$ cat src/rtl/axi_lite_pkg.sv
`default_nettype none
// ============================================================================
// Module      : axi_lite_pkg
// Description : Shared constants and FSM state types for the AXI4-Lite
//               register slave.
// Revision    : 1.0 - initial release
// ============================================================================
package axi_lite_pkg;

  localparam int DEF_ADDR_WIDTH = 32;
  localparam int DEF_DATA_WIDTH = 32;
  localparam int DEF_NUM_REGS   = 4;

  localparam logic [1:0] RESP_OKAY   = 2'b00;
  localparam logic [1:0] RESP_SLVERR = 2'b10;

  typedef enum logic [0:0] {
    W_IDLE = 1'b0,
    W_RESP = 1'b1
  } wr_state_t;

  typedef enum logic [0:0] {
    R_IDLE = 1'b0,
    R_DATA = 1'b1
  } rd_state_t;

endpackage : axi_lite_pkg
`default_nettype wire

$ cat src/rtl/axi_lite_regfile.sv
`default_nettype none
// ============================================================================
// Module      : axi_lite_regfile
// Description : NUM_REGS x DATA_WIDTH register storage with a synchronous
//               byte-strobed write port and a combinational read port.
// Revision    : 1.0 - initial release
// ============================================================================
module axi_lite_regfile
  import axi_lite_pkg::*;
#(
  parameter int DATA_WIDTH = DEF_DATA_WIDTH,
  parameter int NUM_REGS   = DEF_NUM_REGS,
  parameter int IDX_W      = (NUM_REGS > 1) ? $clog2(NUM_REGS) : 1
) (
  input  logic                    ACLK,
  input  logic                    ARESETN,
  input  logic                    wr_en,
  input  logic [IDX_W-1:0]        wr_idx,
  input  logic [DATA_WIDTH-1:0]   wr_data,
  input  logic [DATA_WIDTH/8-1:0] wr_strb,
  input  logic [IDX_W-1:0]        rd_idx,
  output logic [DATA_WIDTH-1:0]   rd_data
);

  localparam int NUM_BYTES = DATA_WIDTH / 8;

  logic [DATA_WIDTH-1:0] r_mem [NUM_REGS];

  for (genvar g = 0; g < NUM_REGS; g++) begin : g_reg
    // Each register updates only the byte lanes whose strobe is set.
    always_ff @(posedge ACLK) begin
      if (!ARESETN) begin
        r_mem[g] <= '0;
      end else if (wr_en && (wr_idx == IDX_W'(g))) begin
        for (int b = 0; b < NUM_BYTES; b++) begin
          if (wr_strb[b]) begin
            r_mem[g][8*b +: 8] <= wr_data[8*b +: 8];
          end
        end
      end
    end
  end

  // Read port is combinational so a read sampled on a write edge sees the old value.
  assign rd_data = r_mem[rd_idx];

endmodule : axi_lite_regfile
`default_nettype wire

$ cat src/rtl/axi_lite_slave.sv
`default_nettype none
// ============================================================================
// Module      : axi_lite_slave
// Description : AXI4-Lite slave exposing a bank of 32-bit read/write
//               registers. Write (AW/W/B) and read (AR/R) paths run
//               independently.
// Revision    : 1.0 - initial release
// ============================================================================
module axi_lite_slave
  import axi_lite_pkg::*;
#(
  parameter int ADDR_WIDTH = DEF_ADDR_WIDTH,
  parameter int DATA_WIDTH = DEF_DATA_WIDTH,
  parameter int NUM_REGS   = DEF_NUM_REGS
) (
  input  logic                    ACLK,
  input  logic                    ARESETN,
  input  logic [ADDR_WIDTH-1:0]   S_AXI_AWADDR,
  input  logic                    S_AXI_AWVALID,
  output logic                    S_AXI_AWREADY,
  input  logic [DATA_WIDTH-1:0]   S_AXI_WDATA,
  input  logic [DATA_WIDTH/8-1:0] S_AXI_WSTRB,
  input  logic                    S_AXI_WVALID,
  output logic                    S_AXI_WREADY,
  output logic [1:0]              S_AXI_BRESP,
  output logic                    S_AXI_BVALID,
  input  logic                    S_AXI_BREADY,
  input  logic [ADDR_WIDTH-1:0]   S_AXI_ARADDR,
  input  logic                    S_AXI_ARVALID,
  output logic                    S_AXI_ARREADY,
  output logic [DATA_WIDTH-1:0]   S_AXI_RDATA,
  output logic [1:0]              S_AXI_RRESP,
  output logic                    S_AXI_RVALID,
  input  logic                    S_AXI_RREADY
);

  localparam int IDX_W = (NUM_REGS > 1) ? $clog2(NUM_REGS) : 1;
  localparam int STRB_W = DATA_WIDTH / 8;
  localparam logic [ADDR_WIDTH-1:0] c_addr_limit = ADDR_WIDTH'(4 * NUM_REGS);

  // Word-aligned and inside the register window.
  function automatic logic addr_ok(input logic [ADDR_WIDTH-1:0] addr);
    return (addr[1:0] == 2'b00) && (addr < c_addr_limit);
  endfunction

  wr_state_t r_wr_state, w_wr_state_nxt;
  rd_state_t r_rd_state, w_rd_state_nxt;

  logic                  r_awready, r_wready, r_arready;
  logic                  r_aw_held, r_w_held;
  logic [ADDR_WIDTH-1:0] r_aw_addr;
  logic [DATA_WIDTH-1:0] r_w_data;
  logic [STRB_W-1:0]     r_w_strb;
  logic [1:0]            r_bresp, r_rresp;
  logic [DATA_WIDTH-1:0] r_rdata;

  logic                  w_aw_hs, w_w_hs, w_ar_hs;
  logic                  w_aw_avail, w_w_avail;
  logic [ADDR_WIDTH-1:0] w_wr_addr;
  logic [DATA_WIDTH-1:0] w_wr_data;
  logic [STRB_W-1:0]     w_wr_strb;
  logic                  w_wr_valid, w_rd_valid;
  logic                  w_commit;
  logic                  w_bvalid, w_rvalid;
  logic [DATA_WIDTH-1:0] w_reg_rdata;

  assign w_bvalid = (r_wr_state == W_RESP);
  assign w_rvalid = (r_rd_state == R_DATA);

  assign w_aw_hs = S_AXI_AWVALID && r_awready;
  assign w_w_hs  = S_AXI_WVALID  && r_wready;
  assign w_ar_hs = S_AXI_ARVALID && r_arready;

  // A channel is available either from its latch or from a handshake this
  // very edge, so AW+W arriving together commit on the handshake edge.
  assign w_aw_avail = r_aw_held || w_aw_hs;
  assign w_w_avail  = r_w_held  || w_w_hs;
  assign w_wr_addr  = r_aw_held ? r_aw_addr : S_AXI_AWADDR;
  assign w_wr_data  = r_w_held  ? r_w_data  : S_AXI_WDATA;
  assign w_wr_strb  = r_w_held  ? r_w_strb  : S_AXI_WSTRB;
  assign w_wr_valid = addr_ok(w_wr_addr);
  assign w_rd_valid = addr_ok(S_AXI_ARADDR);

  // Ready pulses: one cycle high, only when the channel can take a new beat.
  always_ff @(posedge ACLK) begin
    if (!ARESETN) begin
      r_awready <= 1'b0;
      r_wready  <= 1'b0;
      r_arready <= 1'b0;
    end else begin
      r_awready <= !r_awready && !r_aw_held && !w_bvalid && S_AXI_AWVALID;
      r_wready  <= !r_wready  && !r_w_held  && !w_bvalid && S_AXI_WVALID;
      r_arready <= !r_arready && !w_rvalid  && S_AXI_ARVALID;
    end
  end

  // Hold AW and W beats until both halves of the write are present.
  always_ff @(posedge ACLK) begin
    if (!ARESETN) begin
      r_aw_held <= 1'b0;
      r_w_held  <= 1'b0;
      r_aw_addr <= '0;
      r_w_data  <= '0;
      r_w_strb  <= '0;
    end else if (w_commit) begin
      r_aw_held <= 1'b0;
      r_w_held  <= 1'b0;
    end else begin
      if (w_aw_hs) begin
        r_aw_held <= 1'b1;
        r_aw_addr <= S_AXI_AWADDR;
      end
      if (w_w_hs) begin
        r_w_held <= 1'b1;
        r_w_data <= S_AXI_WDATA;
        r_w_strb <= S_AXI_WSTRB;
      end
    end
  end

  // Write FSM state register.
  always_ff @(posedge ACLK) begin
    if (!ARESETN) r_wr_state <= W_IDLE;
    else          r_wr_state <= w_wr_state_nxt;
  end

  // Write FSM: commit once both beats are in, then wait for BREADY.
  always_comb begin
    w_wr_state_nxt = r_wr_state;
    w_commit       = 1'b0;
    case (r_wr_state)
      W_IDLE: begin
        if (w_aw_avail && w_w_avail) begin
          w_commit       = 1'b1;
          w_wr_state_nxt = W_RESP;
        end
      end
      W_RESP: begin
        if (S_AXI_BREADY) w_wr_state_nxt = W_IDLE;
      end
      default: w_wr_state_nxt = W_IDLE;
    endcase
  end

  // Capture the write response at commit; it stays put while BVALID is high.
  always_ff @(posedge ACLK) begin
    if (!ARESETN)      r_bresp <= RESP_OKAY;
    else if (w_commit) r_bresp <= w_wr_valid ? RESP_OKAY : RESP_SLVERR;
  end

  // Read FSM state register.
  always_ff @(posedge ACLK) begin
    if (!ARESETN) r_rd_state <= R_IDLE;
    else          r_rd_state <= w_rd_state_nxt;
  end

  // Read FSM: load on AR handshake, release on RREADY.
  always_comb begin
    w_rd_state_nxt = r_rd_state;
    case (r_rd_state)
      R_IDLE:  if (w_ar_hs)      w_rd_state_nxt = R_DATA;
      R_DATA:  if (S_AXI_RREADY) w_rd_state_nxt = R_IDLE;
      default: w_rd_state_nxt = R_IDLE;
    endcase
  end

  // Read data/response capture; invalid addresses return zero with SLVERR.
  always_ff @(posedge ACLK) begin
    if (!ARESETN) begin
      r_rdata <= '0;
      r_rresp <= RESP_OKAY;
    end else if (w_ar_hs) begin
      r_rdata <= w_rd_valid ? w_reg_rdata : '0;
      r_rresp <= w_rd_valid ? RESP_OKAY : RESP_SLVERR;
    end
  end

  axi_lite_regfile #(
    .DATA_WIDTH (DATA_WIDTH),
    .NUM_REGS   (NUM_REGS),
    .IDX_W      (IDX_W)
  ) u_regfile (
    .ACLK    (ACLK),
    .ARESETN (ARESETN),
    .wr_en   (w_commit && w_wr_valid),
    .wr_idx  (w_wr_addr[IDX_W+1:2]),
    .wr_data (w_wr_data),
    .wr_strb (w_wr_strb),
    .rd_idx  (S_AXI_ARADDR[IDX_W+1:2]),
    .rd_data (w_reg_rdata)
  );

  assign S_AXI_AWREADY = r_awready;
  assign S_AXI_WREADY  = r_wready;
  assign S_AXI_BVALID  = w_bvalid;
  assign S_AXI_BRESP   = r_bresp;
  assign S_AXI_ARREADY = r_arready;
  assign S_AXI_RVALID  = w_rvalid;
  assign S_AXI_RDATA   = r_rdata;
  assign S_AXI_RRESP   = r_rresp;

endmodule : axi_lite_slave
`default_nettype wire

$ cat config.mk
export PLATFORM = asap7
export DESIGN_NAME = axi_lite_slave
export DESIGN_NICKNAME = d
export VERILOG_FILES = /design/src/rtl/axi_lite_pkg.sv /design/src/rtl/axi_lite_regfile.sv /design/src/rtl/axi_lite_slave.sv
export SDC_FILE = /design/constraint.sdc
export NUM_CORES = 1
export LEC_CHECK = 0
export ABC_AREA = 1
export BUFFER_PORTS_ARGS = -buffer_cell BUFx2_ASAP7_75t_R
export CAP_MARGIN = 10
export CORE_UTILIZATION = 46
export CORNER = TC
export DETAILED_ROUTE_END_ITERATION = 7
export PLACE_DENSITY_LB_ADDON = 0.1
export RECOVER_POWER = 50
export SYNTH_ARGS = -nofsm -noshare
export SYNTH_HDL_FRONTEND = slang
export SYNTH_SLANG_ARGS = --single-unit
$ cat constraint.sdc
# times in ps, capacitances in fF
create_clock -name ACLK -period 439 [get_ports ACLK]
set_input_delay 65.85 -clock ACLK [delete_from_list [all_inputs] [get_ports ACLK]]
set_output_delay 65.85 -clock ACLK [all_outputs]
set_load 1 [all_outputs]
# After elaboration in Yosys (flattened, before gate mapping)
# Memories as Yosys holds them, arrays and structs flattened.
# Cells that the tools add are included.
word_totals:
  regBits: 111
  word_cells: 155
  inputBits: 107
  output_inout_bits: 41
  n_memories: 1
  ram_bits: 128
memory_table:
  columns: ["memory", "depth", "width", "read_ports", "rd_ports_with_merged_regs", "write_ports", "line", "rtl"]
  rows:
  - ["u_regfile.r_mem", 4, 32, 1, 0, 4, "axi_lite_regfile.sv:27", "logic [DATA_WIDTH-1:0] r_mem [NUM_REGS];"]
op_classes:
  bitwise: 20
  n_eq_ne: 3
  reduce_logical: 34
  magnitude_cmp: 2
  mux: 82
op_table:
  columns: ["operator", "n"]
  rows:
  - ["two-way mux 8 bit", 16]
  - ["two-way mux 32 bit", 3]
  - ["less-than comparator 32 x 5 -> 1 bit (second input constant)", 2]
  - ["two-way mux 1 bit", 58]
  - ["logical AND 1 bit", 19]
  - ["OR 1 bit", 16]
  - ["logical NOT 1 bit", 7]
  - ["logical NOT 2 bit", 3]
  - ["== test 2 bit (second input constant)", 2]
  - ["two-way mux 2 bit", 2]
  - ["two-way mux 4 bit", 1]
  - ["NOT 1 bit", 4]
  - ["case mux 1 bit (2 select lines)", 2]
  - ["AND reduction 2 bit", 2]
  - ["== test 2 x 1 -> 1 bit (second input constant)", 1]
  - ["logical OR 1 bit", 2]
  - ["OR reduction 2 bit", 1]

# Logic depth before layout (Yosys ltp)
# Gate-level depths: netlist of run 1.
depth:
  word_depth: 11
  ltp_mapped: 11
  mapped_depth_nobuf: 10

# Modules after synthesis
# Synthesis of run 1 repeated with hierarchy kept, for this count alone.
unflattened:
  cells_unflattened: 1338
  hier_area_um2: 181.623
by_module_without_submodules:
  columns: ["module", "cells_each", "seq_area_each_um2", "area_each_um2", "instances"]
  rows:
  - ["axi_lite_regfile", 663, 37.325, 97.992, 1]
  - ["axi_lite_slave", 675, 31.784, 83.631, 1]

# Least setup slack after synthesis of run 1
# Ideal clock, no wire load.
synth_path:
  kind: "register to register"
  start: "reg r_aw_held"
  end: "mem u_regfile.r_mem[1][24] (netlist bit)"
  arrival_ps: 282.0
  required_time_ps: 417.8
  setup_time_ps: 21.2
  stages_incl_launch_ff: 12
  slack_ps: 135.8
  n_path_buf: 2
  path_cell_list: "DFFHQNx1 BUFx12f INVx8 BUFx12f NOR2x1 NAND3x1 NAND2x1 NAND2x1 NOR2x2 NAND3x2 OAI21x1 OAI21x1"
synth_rtl:
  columns: ["item", "line", "rtl"]
  rows:
  - ["start: declaration", "axi_lite_slave.sv:50", "logic r_aw_held, r_w_held;"]
  - ["start signal: assignment", "axi_lite_slave.sv:100", "r_aw_held <= 1'b0;"]
  - ["start signal: assignment", "axi_lite_slave.sv:106", "r_aw_held <= 1'b0;"]
  - ["start signal: assignment", "axi_lite_slave.sv:110", "r_aw_held <= 1'b1;"]
  - ["end: declaration", "axi_lite_regfile.sv:27", null]

==> impl_metrics.csv, run 1 <==
group,metric,value,unit
status,outcome,"complete, but fails checks",
status,violations,"slew limit",
die,start_util,0.464,
timing,worstMarginPinSlew,350,ps
drt,drt_iter0_markers,261,
timing,fmax,2490,MHz
timing,rsz0062_at_grt,"no",
timing,drv_slew,92,
synth,synth.avg_cell_area,0.141,sq um
clock_tree,cts_tree,"built",
power_and_ir_drop,finalPower,1.39,mW
clock_tree,cts_buffers,30,
synth,synth_seq_cells,237,
global_routing,track_usage,0.0918,
global_routing,grt_overflow,0,
drt,wl_per_cell,2.24,microns
clock_tree,post_cts_resized,0,
synth,synth-async-reset-ratio,0,
job,cap_violations,0,
timing,finalSetupTns,0,ps
die,die-width,21.8,microns
final_layout,multi_input_area,98.6,sq um
placement,io_buffer_count,145,
timing,worst_slack,38.1,ps
final_layout,antennaDiodeCount,0,
setup_path,critPathLaunchType,"register",
final_layout,fin_nets,1568,
placement,dp_hpwl,2580,microns
min_path,hp-class,"in -> reg",
clock_tree,cts_num_sinks,237,
setup_path,worstPathMaxFanout,10,
power_and_ir_drop,power-per-cell-area,6860,nW/um^2
global_routing,grt_pass1_vias,10800,
setup_path,critPathKind,"reg -> reg",
timing,whs,7.80,ps
final_layout,regArea,69.1,sq um
die,die_area,476,sq um
drt,dr_total_vias,11800,
synth,ys_top_cells_by_count,"DFFHQNx1, NAND2x1, OAI21x1",
clock_tree,cts_root_buf,"BUFx4",
clock_tree,clk_latency,103,ps
die,die_h,21.8,microns
timing,setup_violations,0,
synth,synth_area_leaders,"DFFHQNx1, NAND3x1, NAND2x1",
setup_path,arrival,495,ps
final_layout,n_fill_cell,2030,
final_layout,drive_above_1_share,0.274,
synth,yosysTopAreaCellShare,0.382,
timing,post-route-period-util,0.913,
global_routing,grt_max_degree,92,
timing,max_slew_margin,-0.0931,
timing,finalClockSkew,8.14,ps
drt,via_per_inst,7.27,
setup_path,cp-end-kind,"register",
timing,period_minus_slack,401,ps
clock_tree,cts_buffer_depth,3,
synth,yosysSeqAreaShare,0.382,
drt,ant_nets,0,
die,coreArea,390,sq um
drt,first_pass_iters,3,
final_layout,area.growth.synth_to_final,11.8,%
placement,globalplace.congestion,0.546,
synth,synth_area,181,sq um
synth,synth_cells,1278,
placement,dp_slack,60.5,ps
synth,post-synth-top-count-cell,"DFFHQNx1",
drt,remaining_drc_errors,0,
die,io_pins,148,
synth,synth_area_leader_cell,"DFFHQNx1",
setup_path,cp.required,533,ps
power_and_ir_drop,p_leak,171,nW
die,fp-row-count,73,
global_routing,grt_pass1_wl,5760,microns
synth,synthFlopType,"DFFHQNx1",
clock_tree,clk_pin_slew,16,ps
timing,hold_viol_final,0,
synth,synth_warnings,1,
drt,wl,3660,microns
synth,synth_cell_types,33,
power_and_ir_drop,ir_drop,2.09,mV
clock_tree,htreeDepth,1,
cell families after synthesis:
| kind of cell | Yosys count | synth area share |
|---|---|---|
| and+or+nand+nor | 478 | 0.301 |
| buffers and inverters | 166 | 0.0716 |
| other | 1 | 0.000242 |
| DFF | 237 | 0.382 |
| AOI/OAI and AO/OA | 396 | 0.245 |
worst max-delay path: stages (launching register included):
cell and delay (ps):
DFFHQNx1 96, BUFx2 41, AND2x2 26, NOR2x1 29, NAND3x2 50, NOR3x2 54, BUFx3 48, NAND3x1 22
OAI21x1 15
cell type report:
cell class | count | area share
clock buffer | 54 | 0.0367
inverter | 69 | 0.0158
multi-input combinational | 874 | 0.488
sequential | 237 | 0.342
tap | 146 | 0.0211
tie | 2 | 0.000433
timing repair buffer | 247 | 0.0958
stage by stage:
stage / cells / area (sq um) / util
CTS: 1626 / 202 / 0.519
floorplan: 1279 / 181 / -
global placement: 1500 / 189 / 0.486
finish: 1629 / 202 / 0.519
global route: 1629 / 202 / 0.519
detailed placement: 1500 / 189 / 0.486
what timing repair did:
| item | CTS | global route |
|---|---|---|
| setup buffers | 0 | 0 |
| endpoints found under the hold margin | 72 | 3 |
| hold buffers | 72 | 3 |
cells in the final DEF (no fill, tap or decap), types with 32 or more instances in the layout:
cell / count
AO21x1: 70
AO32x1: 32
NAND2x1: 234
INVx1: 64
DFFHQNx1: 236
NOR2x1: 62
OA211x2: 69
AOI21x1: 69
BUFx2: 241
OAI21x1: 146
NAND3x1: 136
path summary, 6_finish.rpt:
kind,start,to,slack [ps],cells past startpoint
max,r_aw_held,u_regfile.r_mem[0][25],38,8
min reg2reg,u_regfile.r_mem[2][1],u_regfile.r_mem[2][1],53,1
min,S_AXI_BREADY,S_AXI_BVALID,8,4
max reg2reg,r_aw_held,u_regfile.r_mem[0][25],38,8
where the power goes:
part	switching, mW	total, mW	leakage [nW]	internal [mW]
combinational	0.114	0.182	109	0.0681
sequential	0.0106	0.668	52.1	0.658
clock	0.231	0.535	9.50	0.303
flip-flops by register name, indices dropped and copies added, names as in the netlist:
signal / cells
r_aw_held: 1
r_aw_addr: 32
S_AXI_AWREADY: 1
r_w_strb: 4
S_AXI_BRESP: 1
r_w_data: 32
S_AXI_RRESP: 1
u_regfile.r_mem: 128
r_w_held: 1
S_AXI_RVALID: 1
S_AXI_WREADY: 1
S_AXI_BVALID: 1
S_AXI_ARREADY: 1
S_AXI_RDATA: 32
metal layers:
metal	global-route usage	wire [microns]
M2	0.250	1750
M3	0.160	1550
M4	0.0254	282
M5	0.0158	67
M6	0	0
M7	0	0
Note: power is estimated with default switching activity, not from simulation.
==> run 2: changes to the inputs <==
--- a/config.mk
+++ b/config.mk
@@ -11,7 +11,7 @@
 export CORE_UTILIZATION = 46
 export CORNER = TC
 export DETAILED_ROUTE_END_ITERATION = 7
-export PLACE_DENSITY_LB_ADDON = 0.1
+export PLACE_DENSITY = 0.69
 export RECOVER_POWER = 50
 export SYNTH_ARGS = -nofsm -noshare
 export SYNTH_HDL_FRONTEND = slang
==> impl_metrics.csv, run 2 (synthesis gave the netlist of run 1 again) <==
group,metric,value,unit
status,outcome,"complete, but fails checks",
status,violations,"slew limit",
final_layout,fin_util,0.517,
timing,finalSetupTns,0,ps
timing,rsz0062_at_grt,"no",
die,start_util,0.464,
clock_tree,post_cts_resized,0,
drt,via_per_inst,7.46,
die,coreArea,390,sq um
clock_tree,clk_latency,103,ps
global_routing,grt_max_degree,92,
timing,drv_slew,92,
final_layout,final_cell_mix,"DFFHQNx1, NAND2x1, BUFx2",
setup_path,slowest_stage,"DFFHQNx1",
timing,setup_violations,0,
clock_tree,cts_buffer_depth,3,
job,cap_violations,0,
placement,dp_hpwl,2520,microns
clock_tree,cts_tree,"built",
setup_path,r2r_cells,8,
setup_path,cp.required,528,ps
placement,io_buffer_count,145,
drt,wl,3630,microns
global_routing,grt_overflow,0,
placement,place_inst,1501,
final_layout,largest_register_ffs,128,
final_layout,antennaDiodeCount,0,
timing,fmax,2510,MHz
setup_path,arrival,488,ps
drt,wl_per_cell,2.24,microns
setup_path,crit_chain,"BUFx2 -> AND2x2 -> NOR2x1 -> NAND3x2 -> NOR3x2 -> BUFx6f -> NAND3x1 -> OAI21x1",
clock_tree,cts_num_sinks,237,
power_and_ir_drop,ir_drop,2.11,mV
clock_tree,cts_hold_buf,73,
final_layout,n_fill_cell,1938,
clock_tree,cts_buffers,29,
clock_tree,cts_root_buf,"BUFx4",
final_layout,multi_input_area,98.6,sq um
clock_tree,htreeDepth,1,
global_routing,track_usage,0.0912,
timing,period_minus_slack,398,ps
die,io_pins,148,
power_and_ir_drop,power-per-cell-area,6740,nW/um^2
drt,drt_iter0_markers,183,
setup_path,critPathKind,"reg -> reg",
global_routing,grt_pass1_vias,11100,
global_routing,grt_pass1_wl,5760,microns
placement,globalplace.congestion,0.555,
min_path,min_path_cells,4,
timing,post-route-period-util,0.907,
final_layout,regArea,69.1,sq um
timing,hold_viol_final,0,
clock_tree,cts_setup_buffers,0,
drt,ant_nets,0,
clock_tree,clk_pin_slew,16,ps
die,die_h,21.8,microns
timing,worstMarginPinSlew,339,ps
drt,remaining_drc_errors,0,
final_layout,fin_nets,1567,
final_layout,area.growth.synth_to_final,11.3,%
min_path,hp-class,"in -> reg",
final_layout,final_common_cell,"DFFHQNx1",
setup_path,cpPeakStageDelay,94,ps
die,fp-row-count,73,
setup_path,worstPathMaxFanout,11,
die,die-width,21.8,microns
drt,first_pass_iters,4,
timing,max_slew_margin,-0.0587,
timing,finalClockSkew,8.36,ps
setup_path,critPathLaunchType,"register",
final_layout,largest_register,"u_regfile.r_mem",
setup_path,cp-end-kind,"register",
timing,whs,8.77,ps
die,die_area,476,sq um
final_layout,drive_above_1_share,0.271,
power_and_ir_drop,p_leak,170,nW
final_layout,fin_cells,1623,
drt,dr_total_vias,12100,
-- run 2: cell types whose count changed in the layout (fill, tap and decap cells not counted), sizes merged --
| cell | previous run | this run |
|---|---|---|
| BUF | 301 | 293 |
| INV | 69 | 71 |
-- run 2: area by class of cell --
cell class,instances,area share
multi-input cells,874,0.490
well taps,146,0.0212
clock buffers,46,0.0329
clock inverters,2,0.000724
inverters,69,0.0159
tie cells,2,0.000435
repair buffers,247,0.0954
flip-flops and latches,237,0.343
-- run 2: path summary, 6_finish.rpt --
kind	start	end	slack, ps
setup / recovery	r_aw_held	u_regfile.r_mem[1][12]	41
setup reg to reg	r_aw_held	u_regfile.r_mem[1][12]	41
hold / removal	S_AXI_BREADY	S_AXI_BVALID	9
hold reg to reg	u_regfile.r_mem[0][23]	u_regfile.r_mem[0][23]	53
-- run 2: stage by stage --
| step | worst slack [ps] | power, mW | cell area [sq um] |
|---|---|---|---|
| finish | 40.6 | 1.36 | 201 |
| global route | 28.1 | 1.39 | 201 |
| CTS | 55.8 | 1.36 | 201 |
| detailed placement | 65.3 | 0.859 | 189 |
| global placement | 70.6 | 0.858 | 189 |
| floorplan | 136 | 0.824 | 181 |
-- run 2: worst max-delay path, delay by kind of cell (launching register included) --
family | cells | cell delay (ps)
compound gates | 1 | 16
simple gates | 5 | 180
flops | 1 | 94
buf+inv | 2 | 84
-- run 2: metal layers --
metal	vias to the layer above	global-route usage	wire length, microns
M6	0	0	0
M5	0	0.0182	81
M1	4751	-	-
M2	6670	0.232	1550
M3	600	0.172	1650
M7	-	0	0
M4	83	0.0242	350
-- run 2: power by group --
part | total, mW | internal (mW) | switching (mW)
registers | 0.668 | 0.657 | 0.0107
logic | 0.182 | 0.0680 | 0.114
clock network | 0.506 | 0.275 | 0.231
total | 1.36 | 1.00 | 0.355
